**config.mk**
```make
export PLATFORM = asap7
export DESIGN_NAME = mips_control_fsm
export DESIGN_NICKNAME = d
export VERILOG_FILES = /design/src/rtl/mips_control_fsm.sv
export SDC_FILE = /design/constraint.sdc
export NUM_CORES = 1
export LEC_CHECK = 0
export BUFFER_PORTS_ARGS = -buffer_cell BUFx2_ASAP7_75t_R
export CAP_MARGIN = 15
export CORE_MARGIN = 1
export CORE_UTILIZATION = 55
export CORNER = BC
export CTS_CLUSTER_DIAMETER = 15
export DETAILED_ROUTE_END_ITERATION = 6
export HOLD_SLACK_MARGIN = 6.0
export PLACE_DENSITY = 0.81
export SYNTH_ARGS = -nofsm -noshare
export SYNTH_HDL_FRONTEND = slang
export SYNTH_SLANG_ARGS = --single-unit
```
**constraint.sdc**
```tcl
# times in ps, capacitances in fF
create_clock -name clk -period 480 [get_ports clk]
set_clock_uncertainty 20 [all_clocks]
set_input_delay 48 -clock clk [delete_from_list [all_inputs] [get_ports clk]]
set_output_delay 48 -clock clk [all_outputs]
set_load 5 [all_outputs]
```
**src/rtl/mips_control_fsm.sv**
```systemverilog
// Multicycle control unit for the mini MIPS core: decodes the instruction register,
// sequences fetch/decode/execute/memory/write-back and counts retired instructions.
module mips_control_fsm (
  input  logic        clk,
  input  logic        rst_n,
  input  logic [5:0]  opcode,
  input  logic [5:0]  funct,
  input  logic        alu_equal,
  input  logic        mem_ready,
  output logic [2:0]  alu_op,
  output logic        alu_src_a,
  output logic [1:0]  alu_src_b,
  output logic        imm_zext,
  output logic        i_or_d,
  output logic        mem_read,
  output logic        mem_write,
  output logic        ir_write,
  output logic        reg_dst,
  output logic        mem_to_reg,
  output logic        reg_write,
  output logic        pc_write,
  output logic [1:0]  pc_source,
  output logic        retired,
  output logic        illegal,
  output logic [31:0] instr_count
);

  localparam logic [5:0] OpRtype = 6'b000000;
  localparam logic [5:0] OpAddi  = 6'b001000;
  localparam logic [5:0] OpAndi  = 6'b001100;
  localparam logic [5:0] OpOri   = 6'b001101;
  localparam logic [5:0] OpLw    = 6'b100011;
  localparam logic [5:0] OpSw    = 6'b101011;
  localparam logic [5:0] OpBeq   = 6'b000100;
  localparam logic [5:0] OpBne   = 6'b000101;
  localparam logic [5:0] OpJ     = 6'b000010;

  localparam logic [2:0] AluAdd = 3'b000;
  localparam logic [2:0] AluSub = 3'b001;
  localparam logic [2:0] AluAnd = 3'b010;
  localparam logic [2:0] AluOr  = 3'b011;
  localparam logic [2:0] AluXor = 3'b100;
  localparam logic [2:0] AluNor = 3'b101;
  localparam logic [2:0] AluSlt = 3'b110;

  typedef enum logic [3:0] {
    StFetch, StDecode, StMemAddr, StMemRead, StMemWb, StMemWrite, StRExec,
    StRWb, StIExec, StIWb, StBranch, StJump, StIllegal
  } state_e;

  state_e     state;
  logic       r_legal;
  logic [2:0] r_op;

  // R-type funct decode: legality and the ALU operation it selects.
  always_comb begin
    r_legal = 1'b1;
    r_op    = AluAdd;
    case (funct)
      6'b100000: r_op = AluAdd;
      6'b100010: r_op = AluSub;
      6'b100100: r_op = AluAnd;
      6'b100101: r_op = AluOr;
      6'b100110: r_op = AluXor;
      6'b100111: r_op = AluNor;
      6'b101010: r_op = AluSlt;
      default:   r_legal = 1'b0;
    endcase
  end

  // State sequencing and the retired-instruction counter.
  always_ff @(posedge clk or negedge rst_n) begin
    if (!rst_n) begin
      state       <= StFetch;
      instr_count <= 32'd0;
    end else begin
      if (retired) instr_count <= instr_count + 32'd1;
      case (state)
        StFetch:    if (mem_ready) state <= StDecode;
        StDecode: begin
          case (opcode)
            OpLw, OpSw:             state <= StMemAddr;
            OpRtype:                state <= r_legal ? StRExec : StIllegal;
            OpAddi, OpAndi, OpOri:  state <= StIExec;
            OpBeq, OpBne:           state <= StBranch;
            OpJ:                    state <= StJump;
            default:                state <= StIllegal;
          endcase
        end
        StMemAddr:  state <= (opcode == OpLw) ? StMemRead : StMemWrite;
        StMemRead:  if (mem_ready) state <= StMemWb;
        StMemWrite: if (mem_ready) state <= StFetch;
        StRExec:    state <= StRWb;
        StIExec:    state <= StIWb;
        default:    state <= StFetch;
      endcase
    end
  end

  // Moore output decode; everything is held low while reset is asserted so the
  // FETCH strobes cannot write during reset.
  always_comb begin
    alu_op     = AluAdd;
    alu_src_a  = 1'b0;
    alu_src_b  = 2'b00;
    imm_zext   = 1'b0;
    i_or_d     = 1'b0;
    mem_read   = 1'b0;
    mem_write  = 1'b0;
    ir_write   = 1'b0;
    reg_dst    = 1'b0;
    mem_to_reg = 1'b0;
    reg_write  = 1'b0;
    pc_write   = 1'b0;
    pc_source  = 2'b00;
    retired    = 1'b0;
    illegal    = 1'b0;
    if (rst_n) begin
      unique case (state)
        StFetch: begin
          mem_read  = 1'b1;
          alu_src_b = 2'b01;
          ir_write  = mem_ready;
          pc_write  = mem_ready;
        end
        StDecode:  alu_src_b = 2'b11;
        StMemAddr: begin
          alu_src_a = 1'b1;
          alu_src_b = 2'b10;
        end
        StMemRead: begin
          mem_read = 1'b1;
          i_or_d   = 1'b1;
        end
        StMemWb: begin
          reg_write  = 1'b1;
          mem_to_reg = 1'b1;
          retired    = 1'b1;
        end
        StMemWrite: begin
          mem_write = 1'b1;
          i_or_d    = 1'b1;
          retired   = mem_ready;
        end
        StRExec: begin
          alu_src_a = 1'b1;
          alu_op    = r_op;
        end
        StRWb: begin
          reg_write = 1'b1;
          reg_dst   = 1'b1;
          retired   = 1'b1;
        end
        StIExec: begin
          alu_src_a = 1'b1;
          alu_src_b = 2'b10;
          if (opcode == OpAndi) begin
            alu_op   = AluAnd;
            imm_zext = 1'b1;
          end else if (opcode == OpOri) begin
            alu_op   = AluOr;
            imm_zext = 1'b1;
          end
        end
        StIWb: begin
          reg_write = 1'b1;
          retired   = 1'b1;
        end
        StBranch: begin
          alu_op    = AluSub;
          alu_src_a = 1'b1;
          pc_source = 2'b01;
          pc_write  = (opcode == OpBeq) ? alu_equal : !alu_equal;
          retired   = 1'b1;
        end
        StJump: begin
          pc_write  = 1'b1;
          pc_source = 2'b10;
          retired   = 1'b1;
        end
        StIllegal: illegal = 1'b1;
        default: ;
      endcase
    end
  end

endmodule

```
Yosys cells after proc, flatten, opt, wreduce, memory -nomap -nowiden. Cells that the tools add are included. W data, S select, Z words.

Register bits: 36. Bits of input ports: 16. Output and inout bits: 51. Logic and storage cells: 91.

Add/sub/neg operators: 1. Eq/ne operators: 30. Mux-type cells: 44. Reductions and logical operators: 14.

Operators by type and width (count): $eq A6 B6 Y1 const B (9); $add A32 B1 Y32 const B (1); $pmux W4 S7 (1); $mux W1 (26); $eq A4 B4 Y1 const B (5); $pmux W4 S5 (1); $eq A6 B4 Y1 const B (3); $pmux W3 S6 (1); $eq A4 B3 Y1 const B (4); $mux W4 (4); $eq A6 B3 Y1 const B (2); $reduce_or A2 Y1 (5); $pmux W3 S3 (1); $eq A4 B2 Y1 const B (2); $mux W2 (4); $reduce_or A7 Y1 (1); $eq A6 B2 Y1 const B (1); $logic_not A6 Y1 (1); $mux W3 (2); $ne A2 B2 Y1 const B (3); $pmux W2 S3 (1); $reduce_or A3 Y1 (2); $reduce_or A5 Y1 (1); $eq A4 B1 Y1 const B (1); 7 further kinds (7).

Longest topological paths before layout. Gate-level depths: netlist (run 1).

Depth after elaboration: 6. Depth in mapped cells: 9. Depth with buffers taken out: 6.

Worst setup path after synthesis (run 1). OpenSTA, ideal clock, no wires.

Path kind: register to register. Start: register state[3]. End: register instr_count[28]. Library setup time: 15.6 ps. Arrival time: 227.2 ps. Required time: 444.4 ps. Setup slack: 217.2 ps. Cell stages (with the launch flop): 10. Buffers on the path: 3. Clock period less this slack: 262.8 ps. Cells stage by stage: DFFASRHQNx1 > BUFx6f > XOR2x2 > AO21x1 > OR3x1 > BUFx6f > OR4x2 > BUFx6f > OR5x1 > XNOR2x1.

Cells in the longest elaborated chain, start to end: 4. Elaborated cells between the ends (all ways): 9. Classes of those cells: 6 x eq/ne; 2 x mux; 1 x reduce/logical.

Ends and longest elaborated chain: from (decl) (RTL line 51) `state_e state;`; from (signal assigned) (RTL line 74) `state <= StFetch;`; from (signal assigned) (RTL line 79) `StFetch: if (mem_ready) state <= StDecode;`; from (signal assigned) (RTL line 82) `OpLw, OpSw: state <= StMemAddr;`; $eq A4 B4 Y1 / $eq A4 B3 Y1 (equally long branches) (RTL line 119) `unique case (state)`; $reduce_or A5 Y1 (no source line); $pmux W1 S2 (*) (RTL line 119); $mux W1 (*) (RTL line 118) `if (rst_n) begin`; to (signal assigned) (RTL line 77) `if (retired) instr_count <= instr_count + 32'd1;`; to (decl) (RTL line 25) `output logic [31:0] instr_count`.

Mark *: on every way between the ends. The rest lies on a longest branch, timed or not. A chain may end at the register's enable or synchronous reset.

Final worst setup path (run 1).
Start: register state[3]. End: output alu_op[0].

Cells in the longest elaborated chain, start to end: 3. Elaborated cells between the ends (all ways): 5. Classes of those cells: 3 x eq/ne; 2 x mux.

Ends and longest elaborated chain: $eq A4 B4 Y1 / $eq A4 B3 Y1 (equally long branches) (RTL line 119); $pmux W3 S3 (*) (RTL line 119); $mux W3 (*) (RTL line 118); to (decl) (RTL line 10) `output logic [2:0] alu_op,`.

Marks and branches as above.

==> results of run 1 <==
## cells in the final DEF, fill, tap and decap left out, types with 2 or more instances in the layout
| master | count |
|---|---|
| AO32x1 | 5 |
| DFFASRHQNx1 | 36 |
| XNOR2x2 | 22 |
| OR2x2 | 6 |
| AND2x2 | 16 |
| NAND2x1 | 4 |
| AO21x1 | 14 |
| AND4x1 | 10 |
| OA21x2 | 4 |
| NOR3x1 | 2 |
| AND3x1 | 15 |
| AND5x1 | 2 |
| OA211x2 | 3 |
| XNOR2x1 | 10 |
| XOR2x2 | 2 |
| OAI21x1 | 2 |
| NOR2x1 | 10 |
| OR5x1 | 6 |
| INVx1 | 49 |
| BUFx2 | 71 |
| OR3x1 | 18 |
| OR4x1 | 15 |
| TIEHIx1 | 36 |
## power by group
group	switching, mW	leakage, nW	internal [mW]
Combinational	0.136	18.3	0.129
Sequential	0.0450	4.26	0.129
Clock	0.0405	0.560	0.0307
Total	0.221	23.1	0.289
## routing by layer
layer / up-vias / part of all wire / global-route usage
M7: - / 0 / 0
M6: 0 / 0 / 0
M5: 0 / 0.046 / 0.0334
M4: 34 / 0.11 / 0.0349
M3: 194 / 0.49 / 0.165
M2: 1513 / 0.35 / 0.199
M1: 1058 / - / -
## state kept, by name, summed over array words and instances, names as in the netlist
register / flops
instr_count: 32
state: 4
## worst max-delay path: cells and delay by family (launching register included)
family                 cells  cell delay, ps
AOI/OAI and AO/OA          2              32
buffers and inverters      2              62
and+or+nand+nor            3              76
DFF                        1              84
## through the flow
stage	instance area, sq um	instances	total power, mW	hold slack (ps)	setup WS (ps)
global route	43.8	426	0.528	17.2	110
finish	43.8	426	0.511	16.2	117
CTS	43.8	426	0.512	17.2	119
global placement	43.0	418	0.440	21.7	154
detailed placement	43.0	418	0.442	21.7	149
floorplan	37.6	306	0.398	11.1	217
## area by class of cell
class                           count  area (sq um)  area share
Sequential cell                    36          13.6       0.312
Timing Repair Buffer               67          4.90       0.112
Clock inverter                      2         0.160     0.00366
Inverter                           49          2.14      0.0489
Multi-Input combinational cell    172          19.1       0.436
Tie cell                           36          1.57      0.0360
Tap cell                           58          1.69      0.0386
Clock buffer                        6         0.598      0.0136
## path summary, 6_finish.rpt
path                              endpoint  slack (ps)
max in group asynchronous   instr_count[6]         396
min reg2reg                instr_count[31]          22
max reg2reg                instr_count[13]         141
min in group clk           instr_count[31]          22
max                              alu_op[0]         117
min                        instr_count[13]          16
## cell families after synthesis
group / count (synthesis) / synth area share
simple gates: 106 / 0.280
buf+inv: 62 / 0.0921
flops: 36 / 0.378
xor+xnor: 34 / 0.155
compound gates: 32 / 0.0933
other cells: 1 / 0.00121
==> run metrics, run 1 <==
status completed; Fill cells 359; DR vias 2,799; Worst-Skew Late Latency 40 ps; DRT antenna net count 0; drt total wl 700 microns; M3 wire length 344 microns; Final Util 0.695; critical path startpoint category flop; drc violations 0; Critical Path End Type primary output; setup TNS 0 ps; Worst Hold Class in -> async; Yosys cell types 31; H-tree levels 2; Nets 383; Worst-path clk slew 27 ps; slew at the pin closest to its max-slew limit 121 ps; R2R Path Start state[3]; Critical Path AT 295 ps; Iteration-0 DRC Markers 114; global-route usage over all layers 0.0877; # rows 29; core region area 63.0 sq um; Avg Cell Area, Syn 0.133 sq um; kind of critical path reg -> out; Routed WL per cell 1.64 microns; DIE HEIGHT 10.1 microns; flops & latches, synth 36; Placer Congestion 0.551; dpl hpwl 532 microns; CP Launch Point state[3]; area fraction of the dominant cell type after synthesis 0.378; Die W 10.1 microns; Antenna Cells 0; post-detailed-route via-to-cell ratio 6.57; # IOs 67; FFs w/ async S/R, synth 1.00; maxcap violations 0; cell area power density 11,700 nW/um^2; slowest stage delay, CP 84 ps; largest net degree at the start of global routing 55; Tmin final 363 ps; top-count cell post-synth INVx1; area growth from synthesis to layout 21.3%; Post-synth top cells INVx1 (49), DFFASRHQNx1 (36), XNOR2x2 (22); Final Hold Fails 0; Max FO, Critical Path 17; post-CTS setup buffer count 0; first-pass GRT wire length 1170 microns; RSZ-0062 raised after global routing no; Rel. slew slack 0.623; total die area 102 sq um; sequential fraction of the synthesis area 0.378; CP most frequent cell AND2x2; Post-Syn Area 36.1 sq um; M4 wire length 79 microns; Final setup viols 0; total congestion overflow 0; cell accounting for the most synthesized area DFFASRHQNx1; IO Port Bufs 66; f_max 2760 MHz; CTS tree done; TritonCTS Buffers 5; Cell Chain, Critical Path INVx1 > AND2x2 > AND5x1 > AO32x1 > AO21x1 > AND2x2 > BUFx2; fin crit share 0.756; Root Driver BUFx2; TritonRoute pass-1 iters 4; Hold Buf Count CTS 0; clock tree sinks 36; R2R depth 6; Initial Utilization 0.573; fin. max-slew vios 0; share of cells above drive strength 1 0.356; vias in the first global route 2,596; Peak supply drop 0.00354 V; critical path required time 412 ps; M2 Wirelength 244 microns; CTS Buffer Depth 2; Primary FF master, synth DFFASRHQNx1; Synthesis Warnings 1; Synth area leaders DFFASRHQNx1 (38%), XNOR2x2 (9.8%), INVx1 (5.9%); cts repair resizes 0; slowest stage cell, crit path DFFASRHQNx1; Static Leak 23.1 nW; Synth Instances 271
Note: power is estimated with default switching activity, not from simulation.
==> run 2: changes to the inputs <==
- ABC_AREA: not set -> 1
- PLACE_DENSITY: 0.81 -> 0.8
- clock period: 480 -> 343 ps (I/O delays scaled with it)
==> run metrics, run 2 <==
status completed; most frequent cells in the layout BUFx2 (75), INVx1 (57), NOR2x1 (47); H-tree levels 2 (unchanged); Final Hold Fails 0 (unchanged); M4 Use GR 0.0308 (-0.00412); fin crit share 0.950; cts repair resizes 0 (unchanged); maxcap violations 0 (unchanged); Worst-Skew Late Latency 39 ps (about the same); post-detailed-route via-to-cell ratio 6.14 (-6.6%); clock tree sinks 36 (unchanged); flops & latches, synth 36 (unchanged); # rows 32 (+10%); Avg Cell Area, Syn 0.129 sq um (-3.3%); drt total wl 807 microns (+15%); Synthesis Warnings 1 (unchanged); Rel. slew slack 0.698 (+0.0749); Worst-path clk slew 23 ps (-4 ps); # IOs 67 (unchanged); Initial Utilization 0.566 (-0.00725); Tmin final 326 ps; Seq pwr share 0.316 (-0.026); FFs w/ async S/R, synth 1.00 (unchanged); DIE HEIGHT 10.8 microns (+7.4%); Root Driver BUFx2; Final setup viols 0 (unchanged); dpl hpwl 665 microns (+25%); M3 wire length 406 microns (+18%); share of cells above drive strength 1 0.302 (-0.0535); cell accounting for the most synthesized area DFFASRHQNx1; Critical Path AT 272 ps (-23 ps); drc violations 0 (unchanged); IO Port Bufs 66 (unchanged); total die area 118 sq um (+15%); Synth Instances 334 (+23%); DRT antenna net count 0 (unchanged); fin. max-slew vios 0 (unchanged); DR vias 3,111 (+11%); grt M3 use 0.176 (+0.0105); cell area power density 12,700 nW/um^2 (+9.0%); critical path startpoint category flop; TritonCTS Buffers 5 (unchanged); Peak supply drop 0.00419 V (+18%); kind of critical path reg -> out; most flop-heavy register instr_count; M2 usage in global routing 0.185 (-0.0141); first-pass GRT wire length 1340 microns (+15%); area growth from synthesis to layout 19.7%; total congestion overflow 0 (unchanged); most common cell after layout, fill and taps aside BUFx2; setup TNS 0 ps (unchanged); TritonRoute pass-1 iters 3 (-1); CTS Buffer Depth 2 (unchanged); Routed WL per cell 1.59 microns (-3.1%); M4 wire length 81 microns (+2.5%); top-count cell post-synth INVx1; top flop regs instr_count (32), state (4); largest net degree at the start of global routing 44 (-20%); Clk pwr share 0.149 (+0.010); Worst Hold Class in -> reg; core region area 76.0 sq um (+21%); critical path required time 289 ps (-123 ps); GRT Max-Usage Layer M2; Power Internal 0.332 mW (+15%); sequential fraction of the synthesis area 0.317 (-0.0608); RSZ-0062 raised after global routing no; Primary FF master, synth DFFASRHQNx1; Max FO, Critical Path 12 (-5); Static Leak 29.8 nW (+29%); Nets 459 (+20%); Critical Path End Type primary output; Die W 10.8 microns (+7.4%); Largest register FFs 32 (unchanged); Post-synth top cells INVx1 (57), NOR2x1 (47), NAND2x1 (39); hold slack 11.6 ps (-4.60 ps); slew at the pin closest to its max-slew limit 96.7 ps (-24.0 ps); Placer Congestion 0.542 (-1.6%); global-route usage over all layers 0.0860 (-0.00175); M2 Wirelength 285 microns (+17%); CTS tree done; f_max 3070 MHz; Sw Share 0.492 (+0.0580); area fraction of the dominant cell type after synthesis 0.317 (-0.0608); Yosys cell types 32 (+3.2%); post-CTS setup buffer count 0 (unchanged); Iteration-0 DRC Markers 70 (-39%); vias in the first global route 3,019 (+16%); Antenna Cells 0 (unchanged); Comb pwr share 0.535 (+0.016); Synth area leaders DFFASRHQNx1 (32%), NOR2x1 (9.6%), NAND2x1 (7.9%); Post-Syn Area 43.0 sq um (+19%); Switch Pwr 0.322 mW (+45%)
run 2: final cells by class:
cell class	instances	area, sq um
Multi-Input combinational cell	228	25.4
Fill cell	414	24.6
Sequential cell	36	13.6
Timing Repair Buffer	72	5.28
Inverter	64	3.00
Tap cell	64	1.87
Tie cell	36	1.57
Clock buffer	7	0.714
run 2: worst max-delay path, cell delays in order (launching register included):
cell	delay (ps)
DFFASRHQNx1	80
NOR2x1	31
NAND2x2	21
NAND2x1	9
OAI21x1	23
NAND2x2	32
BUFx2	31
run 2: what timing repair did:
| item | in CTS | in global routing |
|---|---|---|
| endpoints found under the hold margin | 3 | 0 |
| endpoints found under the setup margin | 0 | 0 |
| hold buffers | 4 | 0 |
run 2: logic make-up after synthesis:
group                  Yosys count  synth area share
XOR/XNOR                        21            0.0800
flip-flops                      36             0.317
AND/OR/NAND/NOR                158             0.384
buffers and inverters           69            0.0915
AO/OA/AOI/OAI                   49             0.127
other                            1           0.00102
run 2: power groups by stage:
| stage | registers, mW | clock network, mW | logic, mW |
|---|---|---|---|
| 3_5_place_dp | 0.211 | 0 | 0.350 |
| 2_1_floorplan | 0.200 | 0 | 0.314 |
| 4_1_cts | 0.207 | 0.0978 | 0.352 |
| 5_1_grt | 0.209 | 0.102 | 0.365 |
| 6_report | 0.207 | 0.0975 | 0.350 |
| 3_3_place_gp | 0.211 | 0 | 0.349 |
run 2: path summary, 6_finish.rpt:
kind / from / to / slack (ps) / depth (start not counted)
worst min register to register: instr_count[25] / instr_count[25] / 20 / 1
worst min-delay path: opcode[2] / state[1] / 12 / 5
worst max-delay path: state[0] / retired / 17 / 6
max in group asynchronous: rst_n / instr_count[29] / 239 / 4
min in group asynchronous: rst_n / state[0] / 16 / 4
worst max register to register: state[0] / instr_count[23] / 50 / 8
run 2: through the flow:
step	setup slack (ps)	util	cell area, sq um	power, mW	std cells
3_3_place_gp	60.1	0.664	50.5	0.560	496
3_5_place_dp	55.4	0.664	50.5	0.561	496
6_report	17.2	0.677	51.5	0.654	507
5_1_grt	8.26	0.677	51.5	0.677	507
2_1_floorplan	95.5	-	44.6	0.514	369
4_1_cts	20.6	0.677	51.5	0.657	507
run 2: metal layers:
metal | share of wire | vias up
M5 | 0.040 | 0
M4 | 0.10 | 43
M2 | 0.35 | 1651
M6 | 0 | 0
M3 | 0.50 | 188
M7 | 0 | -
M1 | - | 1229
